`src/rtl/uart_rx_byte.sv`:
```
// uart_rx_byte: oversampled async-serial receiver for the nibble-swap datapath.
// Takes 8N1 frames on rx_in, sampled by clk at CLKS_PER_BIT cycles per bit.
// Each good byte is presented on rx_data with a one-cycle rx_valid strobe.
// Optional feature macro: UART_PARITY_EN.
// When it is defined, the frame becomes 8E1 and the rx_parity_err port is added.
module uart_rx_byte #(
  parameter int CLKS_PER_BIT = 16
) (
  input  logic       clk,
  input  logic       rst,
  input  logic       rx_in,
  output logic [7:0] rx_data,
  output logic       rx_valid,
  output logic       rx_frame_err,
  output logic       rx_busy
`ifdef UART_PARITY_EN
  ,
  output logic       rx_parity_err
`endif
);

  localparam int CNT_W = (CLKS_PER_BIT <= 2) ? 1 : $clog2(CLKS_PER_BIT);

  // The start bit is checked half a bit in, so every later sample lands mid-bit.
  localparam logic [CNT_W-1:0] HALF_LAST = CNT_W'(CLKS_PER_BIT / 2 - 1);
  localparam logic [CNT_W-1:0] FULL_LAST = CNT_W'(CLKS_PER_BIT - 1);

  typedef enum logic [2:0] {
    S_IDLE,
    S_START,
    S_DATA,
    S_PARITY,
    S_STOP,
    S_BREAK
  } state_t;

  state_t state, state_next;

  logic             sync_1, sync_2;
  logic             rx_s;
  logic [CNT_W-1:0] cnt, cnt_next;
  logic [2:0]       bit_idx, bit_idx_next;
  logic [7:0]       shift, shift_next;
  logic [7:0]       data_next;
  logic             valid_next;
  logic             frame_err_next;

`ifdef UART_PARITY_EN
  logic             par_bit, par_bit_next;
  logic             parity_err_next;
`endif

  assign rx_s    = sync_2;
  assign rx_busy = (state != S_IDLE);

  // Two-flop synchronizer. The reset value of 1 matches an idle line.
  always_ff @(posedge clk) begin
    if (rst) begin
      sync_1 <= 1'b1;
      sync_2 <= 1'b1;
    end else begin
      sync_1 <= rx_in;
      sync_2 <= sync_1;
    end
  end

  // State register, plus the datapath and strobe registers that the FSM steers.
  always_ff @(posedge clk) begin
    if (rst) begin
      state        <= S_IDLE;
      cnt          <= '0;
      bit_idx      <= '0;
      shift        <= '0;
      rx_data      <= 8'h00;
      rx_valid     <= 1'b0;
      rx_frame_err <= 1'b0;
`ifdef UART_PARITY_EN
      par_bit       <= 1'b0;
      rx_parity_err <= 1'b0;
`endif
    end else begin
      state        <= state_next;
      cnt          <= cnt_next;
      bit_idx      <= bit_idx_next;
      shift        <= shift_next;
      rx_data      <= data_next;
      rx_valid     <= valid_next;
      rx_frame_err <= frame_err_next;
`ifdef UART_PARITY_EN
      par_bit       <= par_bit_next;
      rx_parity_err <= parity_err_next;
`endif
    end
  end

  // Next-state and datapath logic. Strobes default low, and every register holds unless a state moves it.
  always_comb begin
    state_next     = state;
    cnt_next       = cnt + CNT_W'(1);
    bit_idx_next   = bit_idx;
    shift_next     = shift;
    data_next      = rx_data;
    valid_next     = 1'b0;
    frame_err_next = 1'b0;
`ifdef UART_PARITY_EN
    par_bit_next    = par_bit;
    parity_err_next = 1'b0;
`endif

    case (state)
      S_IDLE: begin
        cnt_next = '0;
        if (!rx_s) begin
          state_next = S_START;
        end
      end

      S_START: begin
        if (cnt == HALF_LAST) begin
          cnt_next = '0;
          if (!rx_s) begin
            state_next   = S_DATA;
            bit_idx_next = 3'd0;
          end else begin
            state_next = S_IDLE;
          end
        end
      end

      S_DATA: begin
        if (cnt == FULL_LAST) begin
          cnt_next     = '0;
          shift_next   = {rx_s, shift[7:1]};
          bit_idx_next = bit_idx + 3'd1;
          if (bit_idx == 3'd7) begin
`ifdef UART_PARITY_EN
            state_next = S_PARITY;
`else
            state_next = S_STOP;
`endif
          end
        end
      end

`ifdef UART_PARITY_EN
      S_PARITY: begin
        if (cnt == FULL_LAST) begin
          cnt_next     = '0;
          par_bit_next = rx_s;
          state_next   = S_STOP;
        end
      end
`endif

      S_STOP: begin
        if (cnt == FULL_LAST) begin
          cnt_next = '0;
          if (rx_s) begin
            state_next = S_IDLE;
`ifdef UART_PARITY_EN
            if ((^shift) != par_bit) begin
              parity_err_next = 1'b1;
            end else begin
              data_next  = shift;
              valid_next = 1'b1;
            end
`else
            data_next  = shift;
            valid_next = 1'b1;
`endif
          end else begin
            frame_err_next = 1'b1;
            state_next     = S_BREAK;
          end
        end
      end

      S_BREAK: begin
        cnt_next = '0;
        if (rx_s) begin
          state_next = S_IDLE;
        end
      end

      default: begin
        cnt_next   = '0;
        state_next = S_IDLE;
      end
    endcase
  end

endmodule

```
`config.mk`:
```
export PLATFORM = ihp-sg13g2
export DESIGN_NAME = uart_rx_byte
export DESIGN_NICKNAME = d
export VERILOG_FILES = /design/src/rtl/uart_rx_byte.sv
export SDC_FILE = /design/constraint.sdc
export NUM_CORES = 1
export LEC_CHECK = 0
export ABC_CLOCK_PERIOD_IN_PS = 1400
export BUFFER_PORTS_ARGS = -buffer_cell sg13g2_buf_2
export CORE_ASPECT_RATIO = 1.5
export CORE_UTILIZATION = 35
export DETAILED_ROUTE_END_ITERATION = 10
export PLACE_DENSITY = 0.58
export SLEW_MARGIN = 25
export SYNTH_ARGS = -nofsm -noshare
export SYNTH_HDL_FRONTEND = slang
export SYNTH_SLANG_ARGS = --single-unit
```
`constraint.sdc`:
```
create_clock -name clk -period 1.4 [get_ports clk]
set_input_delay 0.07 -clock clk [delete_from_list [all_inputs] [get_ports clk]]
set_output_delay 0.07 -clock clk [all_outputs]
set_load 0.05 [all_outputs]
```
# Word-level counts from Yosys, hierarchy flattened
# Index checks and enable logic that the tools add are counted.
op_classes:
  n_lt_le_gt_ge: 0
  eq_ne: 14
  shift: 0
  div_mod_pow: 0
  n_reduce_logical: 9
  bitwise_logic: 2
  mul: 0
  addsub: 2
  muxes: 18
ops:
  columns: ["op", "n"]
  rows:
  - ["3-bit 2-to-1 mux", 10]
  - ["3-bit one-hot mux with 5 select lines", 1]
  - ["2-bit inequality test, second input constant", 7]
  - ["3-bit equality test, second input constant", 3]
  - ["4-bit 2-to-1 mux", 2]
  - ["4-bit one-hot mux with 2 select lines", 1]
  - ["3-bit one-hot mux with 2 select lines", 1]
  - ["6-bit AND reduction", 1]
  - ["4-bit by 1-bit adder with 4-bit output, second input constant", 1]
  - ["4-bit by 3-bit equality test with 1-bit output, second input constant", 1]
  - ["4-bit equality test, second input constant", 1]
  - ["4-bit AND reduction", 1]
  - ["3-bit by 1-bit adder with 3-bit output, second input constant", 1]
  - ["3-bit by 1-bit equality test with 1-bit output, second input constant", 1]
  - ["3-bit by 2-bit equality test with 1-bit output, second input constant", 1]
  - ["3-bit logical NOT", 1]
  - ["3-bit AND reduction", 1]
  - ["3-bit nonzero test", 1]
  - ["3-bit OR reduction", 1]
  - ["1-bit 2-to-1 mux", 2]
  - ["2-bit 2-to-1 mux", 1]
  - ["1-bit inverter", 2]
  - ["2-bit AND reduction", 1]
  - ["2-bit nonzero test", 1]
  - ["2-bit OR reduction", 1]
totals:
  word_cells: 54
  memories: 0
  mem_bits_rw: 0
  romBits: 0
  out_inout_bits: 11
  in_bits: 3
  latch_bits: 0
  regBits: 30

# Depth between registers and ports, before layout
# Gate-level depths: netlist of the first run.
depth:
  word_depth: 4
  depth_mapped: 6
  ltp_nobuf: 5

# Worst setup path after synthesis of the first run
# Ideal clock, no wire load.
synth_timing:
  path_type: "register -> register"
  startpoint: "register cnt[3]"
  endpoint: "register state[0]"
  slack_ns: 0.397
  path_stages_with_launch: 6
  arrival_ns: 0.885
  n_path_buf: 0
  setup_time_ns: 0.118
  required_ns: 1.282
  cell_sequence: "dfrbpq_1 -> and4_2 -> nand2_2 -> a22oi_1 -> nand3_1 -> mux2_1"
synth_between:
  elab_chain_cells: 3
  elab_cells_between_ends: 6
  cone_classes: "5 x eq/ne; 1 x reduce/logical"
synth_lines:
  columns: ["item", "line", "text"]
  rows:
  - ["start: declaration", "41", "logic [CNT_W-1:0] cnt, cnt_next;"]
  - ["start signal: assignment", "83", "cnt <= cnt_next;"]
  - ["4-bit equality test or 4-bit by 3-bit equality test with 1-bit output (tied branches)", "131, 156, 119", null]
  - ["2-bit inequality test (no source line)", null, null]
  - ["6-bit AND reduction (no source line) (*)", null, null]
  - ["end signal: assignment", "82", "state <= state_next;"]
  - ["end: declaration", "37", "state_t state, state_next;"]
# Mark *: on every way between the ends. The rest lies on a longest branch, timed or not.
# A chain may end at the register's enable or synchronous reset.

# Worst setup path in the final report of the first run
layout_timing:
  startpoint: "register cnt[3]"
  endpoint: "register rx_data[1]"
layout_between:
  elab_chain_cells: 2
layout_lines:
  columns: ["item", "line", "text"]
  rows:
  - ["4-bit equality test", "156", "if (cnt == FULL_LAST) begin"]
  - ["3-bit AND reduction (no source line)", null, null]
  - ["end signal: assignment", "86", "rx_data <= data_next;"]
  - ["end: declaration", "12", "output logic [7:0] rx_data,"]
# Every way passes these cells.

==> out/metrics.yaml, run 1 <==
placed_design:
  numPortBuffers: 13
  dpl.cell_count: 195
  dpl.hpwl_mm: 3.06
  gp_congestion: 0.458
clock_network:
  post_cts_resized: 0
  insertion_delay_ns: 0.22
  clock_sink_count: 30
  cts_hold_buffers: 0
  h-tree-depth: 3
  clk_pin_slew_worst_paths_ns: 0.04
  cts-root-buf: "buf_4"
  clock_path_buffers: 2
  cts_setup_buffers: 0
  cts_buffers: 9
  cts_tree: "built"
routing:
  vias: 1113
  drt_wl_total_mm: 3.95
  ant_nets: 0
  drc_errors: 0
  drtIter0Drc: 50
  vias_per_cell: 5.35
  drt-pass1-iter-count: 4
  wire_per_inst_um: 19.0
critical_path:
  start_kind: "flop"
  path_class: "reg -> reg"
  crit_arrival_ns: 1.23
  cp.required_ns: 1.50
  endpoint_kind: "flop"
  cp_max_fo: 8
timing:
  layout_min_cycle_time_ns: 1.13
  setup_viol: 0
  setup_tns_ns: 0
  timing.hold.ws_ns: 0.290
  post-route-period-util_pct: 80.9
  clock_skew_ns: 0.00405
  rsz0062_at_grt: "no"
  hold_viol_final: 0
  drv_fanout: 0
  fmax_mhz: 883
  finalMaxSlewViolations: 0
  tightest_slew_ns: 0.299
  relSlewSlack_pct: 88.1
layout:
  multi_input_area_um2: 974
  drive_gt1_share_pct: 12.0
  fin_cells: 208
  syn2layout_area_growth_pct: 20.6
  nets: 211
  register_area_um2: 1470
  fillCellCount: 449
  n_antenna_cell: 0
grt:
  antenna_found_initial: 0
  grt_max_degree: 9
  grt_pass1_wl_mm: 6.44
  grtUsageTotal_pct: 4.34
  overflow: 0
  grt_pass1_vias: 1073
hold_path:
  hold_class: "reg -> reg"
logic_synthesis:
  ys.flop_type: "dfrbpq_1"
  netlist_top_cells_area: "dfrbpq_1 (58%), nand2_1 (12%), a21oi_1 (8.7%)"
  ys_ff_latch: 30
  yosys.area_share.xor_xnor_pct: 1.73
  synth.yosys.seq_area_share_pct: 58.5
  synth.distinct_cells: 23
  yosysMostFrequentCell: "nand2_1"
  yosys-top-cells-count: "nand2_1 (40), dfrbpq_1 (30), a21oi_1 (24), nor2_1 (10)"
  yosys_warnings: 1
  yosys.area_share.simple_pct: 24.7
  syn-instance-count: 151
  synth-compound-area-share_pct: 10.2
  synth_comb_area_leader: "simple AND/OR/NAND/NOR gates"
  synth.cell_area_um2: 2510
  yosys.area.top_type: "dfrbpq_1"
  avgSynthCellArea_um2: 16.6
  synthMuxAreaShare_pct: 2.17
  synth_top_area_share_pct: 58.5
floorplanning:
  core_um2: 7010
  num_rows: 27
  design.die.area_um2: 14500
  fp.dieW_um: 104
  start_util_pct: 35.9
  die_y_um: 139
  num_io_pins: 14
  n_tap_cell: 0
pwr:
  finalPower_mw: 1.77
  powerDensity_nw_per_um2: 585
  leakage_nw: 255
  vdd_drop_max_mv: 6.36
job:
  cap_violations: 0
outcome:
  outcome: "complete, no violations"
==> sequential cells by signal, indices dropped and copies added (netlist names) <==
name / cells
bit_idx: 3
state: 3
rx_data: 8
sync_1: 1
rx_valid: 1
rx_s: 1
shift: 8
cnt: 4
rx_frame_err: 1
==> layout by cell type, fill, tap and decap left out <==
cell type	instances
nor3_1	4
a21oi_1	24
dfrbpq_1	30
xor2_1	1
mux2_1	3
nand2_1	40
buf_2	13
dlygate4sd3_1	2
nor4_1	2
and2_1	2
inv_1	8
buf_4	9
o21ai_1	3
and4_2	1
nand2b_1	3
buf_1	6
nand3_1	6
nor2_1	10
or2_1	4
a22oi_1	1
nand3b_1	1
tiehi	30
nand4_1	1
xnor2_1	2
nand2_2	1
nor2b_2	1
==> power breakdown <==
group          internal [mW]  switching, mW
clock network          0.238          0.202
registers               1.18         0.0158
logic                 0.0536         0.0836
total                   1.47          0.301
==> final cells by class <==
cell class	instances	area share, %
Clock inverter	2	0.359
Inverter	6	1.08
Clock buffer	9	4.31
Sequential cell	30	48.5
Tie cell	30	7.19
Multi-Input combinational cell	110	32.2
Timing Repair Buffer	21	6.41
==> metrics by stage <==
stage               utilization, %  cell area (um2)  setup WS [ns]
detailed placement            40.8             2860          0.255
finish                        43.3             3030          0.268
global placement              40.8             2860          0.285
global route                  43.3             3030          0.142
floorplan                        -             2720          0.397
CTS                           42.8             3000          0.241
==> worst max-delay path, cell delays in order (launching register included) <==
cell and delay (ns):
dfrbpq_1 0.25, and4_2 0.26, nand2_2 0.10, nand2b_1 0.24, nand2_1 0.09, a21oi_1 0.07
==> cells by family (layout without fill, tap and decap cells) <==
group / after synthesis / in the layout
and+or+nand+nor: 76 / 76
other: 1 / 30
DFF: 30 / 30
buffers and inverters: 10 / 38
muxes: 3 / 3
AOI/OAI and AO/OA: 28 / 28
xor gates and xnor gates: 3 / 3
==> layer usage <==
layer | vias up | track usage [%] | wire (um)
Metal5 | - | 0 | 0
Metal4 | 0 | 0 | 16
Metal3 | 8 | 5.81 | 1530
Metal2 | 493 | 12.4 | 2410
Metal1 | 612 | - | -
==> final timing paths <==
kind | start | to | slack [ns] | cells after the start
worst max-delay path | cnt[3]$_SDFF_PP0_ | rx_data[1]$_SDFFE_PP0P_ | 0.27 | 5
worst min-delay path | sync_1$_SDFF_PP1_ | rx_s$_SDFF_PP1_ | 0.29 | 1
worst max register to register | cnt[3]$_SDFF_PP0_ | rx_data[1]$_SDFFE_PP0P_ | 0.27 | 5
worst min register to register | sync_1$_SDFF_PP1_ | rx_s$_SDFF_PP1_ | 0.29 | 1
Note: power is estimated with default switching activity, not from simulation.
==> run 2, diff against run 1 <==
Settings changed: ABC_CLOCK_PERIOD_IN_PS 1400 to 1100.
Clock period 1.4 ns to 1.1 ns, I/O delays scaled along.
==> run 2 against run 1 <==
Compared with the run above: wire length up 2.3%; global-route usage down 0.12 points; hold slack worse by 0.28 ns; highest routed layer unchanged; die area unchanged; via count up 1.7%; setup slack worse by 0.21 ns.
==> out/metrics.yaml, run 2 (synthesized netlist as in run 1, its figures left out) <==
routing:
  metal2Wirelength_mm: 2.36  # -2.2%
  drt-pass1-iter-count: 4  # unchanged
  top_layer: "Metal4"
  vias_per_cell: 5.17  # -3.4%
  wl_metal3_mm: 1.63  # +7.1%
  drt_wl_total_mm: 4.05  # +2.3%
  ant_nets: 0  # unchanged
  wire_per_inst_um: 18.5  # -2.8%
  drc_errors: 0  # unchanged
  drtIter0Drc: 32  # -36%
  wl_metal4_um: 53  # +230%
  vias: 1132  # +1.7%
floorplanning:
  start_util_pct: 35.9  # unchanged
  design.die.area_um2: 14500  # unchanged
  num_rows: 27  # unchanged
  num_io_pins: 14  # unchanged
  fp.dieW_um: 104  # unchanged
  core_um2: 7010  # unchanged
  die_y_um: 139  # unchanged
  n_tap_cell: 0  # unchanged
timing:
  hold_viol_final: 0  # unchanged
  rsz0062_at_grt: "no"
  clock_skew_ns: 0.00300  # -0.00105 ns
  post-route-period-util_pct: 95.0  # +14 points
  finalMaxSlewViolations: 0  # unchanged
  tightest_slew_ns: 0.185  # -0.114 ns
  relSlewSlack_pct: 92.6  # +4.5 points
  layout_min_cycle_time_ns: 1.05  # -0.0872 ns
  setup_viol: 0  # unchanged
  setup_tns_ns: 0  # unchanged
  drv_fanout: 0  # unchanged
  fmax_mhz: 957  # +8.3%
job:
  cap_violations: 0  # unchanged
placed_design:
  dpl.hpwl_mm: 3.03  # -1.1%
  numPortBuffers: 13  # unchanged
  gp_congestion: 0.454  # -1.0%
  post_dp_cell_area_um2: 2920  # +2.1%
clock_network:
  cts_tree: "built"
  cts-root-buf: "buf_4"
  clock_path_buffers: 2  # unchanged
  cts_buffers: 9  # unchanged
  h-tree-depth: 3  # unchanged
  insertion_delay_ns: 0.22  # about the same
  clk_pin_slew_worst_paths_ns: 0.04  # about the same
  clock_sink_count: 30  # unchanged
layout:
  final_common_cell: "nand2_1"
  drive_gt1_share_pct: 15.1  # +3.0 points
  layout_common_cells: "nand2_1 (40), tiehi (30), dfrbpq_1 (26), a21oi_1 (24), buf_1 (15)"
  syn2layout_area_growth_pct: 25.0
  final_cell_area_um2: 3140  # +3.7%
  top_regs: "rx_data: 8 flops, shift: 8 flops, cnt: 4 flops"
  nets: 222  # +5.2%
  n_antenna_cell: 0  # unchanged
  fillCellCount: 440  # -2.0%
outcome:
  outcome: "complete, no violations"
critical_path:
  path_class: "reg -> reg"
  start_kind: "flop"
  r2r_slack_ns: 0.05  # -0.21 ns
  cp_max_fo: 8  # unchanged
  crit_path_top_delay_cell: "dfrbpq_2"
  endpoint_kind: "flop"
  crit_arrival_ns: 1.14  # -0.09 ns
  r2r_start: "cnt[0]$_SDFF_PP0_"
  cp.required_ns: 1.20  # -0.30 ns
  critPathLaunch: "cnt[0]$_SDFF_PP0_"
  path_cells: "and4_2 -> nand2_2 -> buf_1 -> nand2b_1 -> buf_2 -> nand2_1 -> a21oi_1"
  max_stage_delay_ns: 0.21  # -0.05 ns
hold_path:
  worstHoldStart: "rst"
  hold_class: "in -> reg"
grt:
  antenna_found_initial: 0  # unchanged
  overflow: 0  # unchanged
  grt_pass1_vias: 1134  # +5.7%
  grt_pass1_wl_mm: 6.49  # +0.90%
  grt_max_degree: 9  # unchanged
  grtUsageTotal_pct: 4.22  # -0.12 points
pwr:
  leakage_nw: 250  # -2.0%
  vdd_drop_max_mv: 7.03  # +11%
  powerDensity_nw_per_um2: 724  # +24%
## run 2: changes by cell type in the layout (fill, tap and decap cells not counted), sizes merged
cell / previous run / this run
buf: 28 / 40
dlygate4sd3: 2 / 1
## run 2: cell type report
cell class / instances / area, um2 / share of cell area (%)
timing repair buffer: 32 / 290 / 9.24
multi-input combinational: 110 / 982 / 31.3
inverter: 6 / 32.7 / 1.04
sequential: 30 / 1480 / 47.0
clock inverter: 2 / 10.9 / 0.347
clock buffer: 9 / 131 / 4.16
tie: 30 / 218 / 6.93
## run 2: path summary, 6_finish.rpt
| check | to | cells after the start |
|---|---|---|
| worst max-delay path | rx_data[0]$_SDFFE_PP0P_ | 7 |
| worst max register to register | rx_data[0]$_SDFFE_PP0P_ | 7 |
| worst min-delay path | bit_idx[2]$_SDFFE_PP0P_ | 2 |
| worst min register to register | cnt[0]$_SDFF_PP0_ | 1 |
## run 2: critical path: cells and delay by family (launching register included)
family	cells	cell delay [ns]
and+or+nand+nor	4	0.43
AOI/OAI and AO/OA	1	0.06
buffers and inverters	2	0.22
DFF	1	0.21
## run 2: metal layers
layer / vias to the layer above / global-route usage, %
Metal1: 631 / -
Metal5: - / 0
Metal2: 491 / 10.8
Metal3: 10 / 6.59
Metal4: 0 / 0
## run 2: power by group
group	total, mW	switching, mW	internal [mW]
registers	1.52	0.0141	1.50
logic	0.200	0.120	0.0809
clock network	0.555	0.251	0.304
## run 2: repair_timing
| action | in CTS | in global routing |
|---|---|---|
| hold buffers | 1 | 0 |
| setup endpoints to repair | 2 | 20 |
| hold endpoints to repair | 1 | 0 |
| cloned | 0 | 0 |
| setup buffers | 1 | 4 |
| pin swaps | 2 | 1 |
| resized for setup | 0 | 5 |
## run 2: through the flow
| step | total power [mW] | worst slack (ns) | std cells | hold WS (ns) | util [%] |
|---|---|---|---|---|---|
| final | 2.27 | 0.0547 | 219 | 0.0132 | 44.8 |
| after global routing | 2.36 | 0.000605 | 219 | 0.00295 | 44.8 |
| after CTS | 2.28 | 0.0107 | 215 | 0.00509 | 44.0 |
| after detailed placement | 1.72 | 0.00846 | 202 | 0.229 | 41.6 |
| after global placement | 1.71 | 0.0740 | 202 | 0.224 | 41.6 |
| after floorplan | 1.66 | 0.0967 | 180 | 0.160 | - |
==> run 3, diff against run 2 <==
Settings changed: ABC_CLOCK_PERIOD_IN_PS 1100 to 1070, HOLD_SLACK_MARGIN set to 0.03.
Clock period 1.1 ns to 1.07 ns, I/O delays scaled along.
==> run 3 against run 2 <==
Compared with the run above: sequential cell count unchanged; global-route usage is 0.17 points higher; register-to-register slack worse by 0.04 ns; maximum frequency down 1.0%; non-clock buffer count fell by 1; combinational power is 9.5% higher; clock power rose by 2%; count of clock-buffer cells in the layout did not move.
==> out/metrics.yaml, run 3 (synthesized netlist as in run 1, its figures left out) <==
outcome:
  outcome: "complete, no violations"
critical_path:
  start_kind: "flop"
  r2r_cells: 5  # -2
  crit_path_top_delay_cell: "dfrbpq_2"
  r2r_start: "cnt[3]$_SDFF_PP0_"
  r2r_slack_ns: 0.01  # -0.04 ns
  crit_arrival_ns: 1.16  # +0.02 ns
  cp_max_fo: 5  # -3
  path_class: "reg -> reg"
  max_stage_delay_ns: 0.20  # about the same
  path_buf_inv: 0  # -2
  cp.required_ns: 1.17  # -0.03 ns
  path_cells: "and4_2 -> nand2_2 -> a22oi_1 -> nand3_1 -> mux2_1"
  crit_cells: 5  # -2
  endpoint_kind: "flop"
  timing.rr.end: "state[2]$_SDFFE_PP0P_"
  critPathLaunch: "cnt[3]$_SDFF_PP0_"
  path_delay_family: "simple AND/OR/NAND/NOR gates"
  cp-endpoint: "state[2]$_SDFFE_PP0P_"
timing:
  hold_viol_final: 0  # unchanged
  layout_min_cycle_time_ns: 1.06  # +0.0110 ns
  finalMaxSlewViolations: 0  # unchanged
  setup_viol: 0  # unchanged
  rsz0062_at_grt: "yes"
  drv_fanout: 0  # unchanged
  tightest_slew_ns: 0.184  # -0.00130 ns
  timing.final.ws_setup_ns: 0.0138  # -0.0410 ns
  clock_skew_ns: 0.00318  # +0.000181 ns
  fmax_mhz: 947  # -1.0%
  post-route-period-util_pct: 98.7  # +3.7 points
  relSlewSlack_pct: 92.7  # about the same
floorplanning:
  die_y_um: 139  # unchanged
  num_io_pins: 14  # unchanged
  design.die.area_um2: 14500  # unchanged
  n_tap_cell: 0  # unchanged
  start_util_pct: 35.9  # unchanged
  core_um2: 7010  # unchanged
  num_rows: 27  # unchanged
  fp.dieW_um: 104  # unchanged
routing:
  drc_errors: 0  # unchanged
  metal2Wirelength_mm: 2.41  # +2.3%
  wl_metal4_um: 98  # +85%
  drt-pass1-iter-count: 4  # unchanged
  vias_per_cell: 5.26  # +1.7%
  drt_wl_total_mm: 4.09  # +1.1%
  drtIter0Drc: 47  # +47%
  ant_nets: 0  # unchanged
  wire_per_inst_um: 18.8  # +1.5%
  wl_metal3_mm: 1.58  # -3.5%
  vias: 1146  # +1.2%
pwr:
  switching_share_pct: 16.9  # -0.053 points
  vdd_drop_max_mv: 3.09  # -56%
  share_comb_of_total_power_pct: 9.4  # +0.6 points
  leakage_nw: 248  # -0.97%
  power.internal_mw: 1.95  # +3.2%
  p_sw_mw: 0.396  # +2.8%
  finalPower_mw: 2.34  # +3.1%
  powerDensity_nw_per_um2: 749  # +3.5%
  pwr-share-clk_pct: 24.2  # -0.2 points
  seqPwrFrac_pct: 66.4  # -0.4 points
layout:
  final_common_cell: "nand2_1"
  drive_gt1_share_pct: 15.1  # +0.069 points
  top_regs: "rx_data: 8 flops, shift: 8 flops, cnt: 4 flops"
  syn2layout_area_growth_pct: 24.5
  nets: 221  # -0.45%
  n_antenna_cell: 0  # unchanged
  layout_common_cells: "nand2_1 (40), tiehi (30), dfrbpq_1 (26), a21oi_1 (24), buf_2 (15)"
placed_design:
  numPortBuffers: 13  # unchanged
  place_ws_ns: 0.0118  # +0.00333 ns
  dpl.hpwl_mm: 3.14  # +3.7%
  gp_congestion: 0.455  # +0.15%
clock_network:
  clock_path_buffers: 2  # unchanged
  insertion_delay_ns: 0.22  # about the same
  cts-root-buf: "buf_4"
  h-tree-depth: 3  # unchanged
  cts_buffers: 9  # unchanged
  clk_pin_slew_worst_paths_ns: 0.04  # about the same
  clock_sink_count: 30  # unchanged
  cts_tree: "built"
grt:
  grt_pass1_wl_mm: 6.62  # +1.9%
  grt_pass1_vias: 1134  # unchanged
  overflow: 0  # unchanged
  grtUsageTotal_pct: 4.39  # +0.17 points
  antenna_found_initial: 0  # unchanged
  grt_max_degree: 9  # unchanged
job:
  cap_violations: 0  # unchanged
hold_path:
  hold_class: "reg -> reg"
  holdPathStages: 1  # -1
-- run 3: stage by stage --
step                utilization (%)  TNS [ns]  hold slack, ns  instances  instance area, um2
finish                         44.7         0           0.285        218                3130
global route                   44.7    -0.101           0.288        218                3130
CTS                            44.2         0           0.287        216                3100
detailed placement             41.8         0           0.221        203                2920
global placement               41.8         0           0.221        203                2920
floorplan                         -         0           0.159        180                2720
-- run 3: area by class of cell --
cell class | count | area, um2
repair buffers | 31 | 278
inverters | 6 | 32.7
multi-input cells | 110 | 982
clock inverters | 2 | 10.9
tie cells | 30 | 218
clock buffers | 9 | 131
flip-flops and latches | 30 | 1480
fillers | 455 | 3880
-- run 3: timing repair --
action | in CTS | in global routing
hold buffers | 2 | 0
endpoints found under the setup margin | 0 | 15
gates resized for setup | 0 | 5
endpoints found under the hold margin | 2 | 0
setup buffers | 0 | 2
-- run 3: per-layer routing --
layer	up-vias	share of wire, %	global-route usage, %
Metal1	634	-	-
Metal2	482	59	12.4
Metal3	28	39	5.98
Metal4	2	2.4	0
Metal5	-	0.049	0
-- run 3: how the worst min path moves through the flow --
stage / slack (ns) / startpoint / end
global route: 0.29 / sync_1$_SDFF_PP1_ / rx_s$_SDFF_PP1_
global placement: 0.22 / rx_in / sync_1$_SDFF_PP1_
detailed placement: 0.22 / rx_in / sync_1$_SDFF_PP1_
floorplan: 0.16 / rx_in / sync_1$_SDFF_PP1_
CTS: 0.29 / sync_1$_SDFF_PP1_ / rx_s$_SDFF_PP1_
finish: 0.29 / sync_1$_SDFF_PP1_ / rx_s$_SDFF_PP1_
-- run 3: power by group through the flow --
stage,logic (mW),clock network [mW],registers [mW]
final,0.219,0.568,1.56
after global routing,0.240,0.651,1.56
after CTS,0.211,0.594,1.55
after detailed placement,0.206,0,1.57
after global placement,0.201,0,1.57
after floorplan,0.137,0,1.57
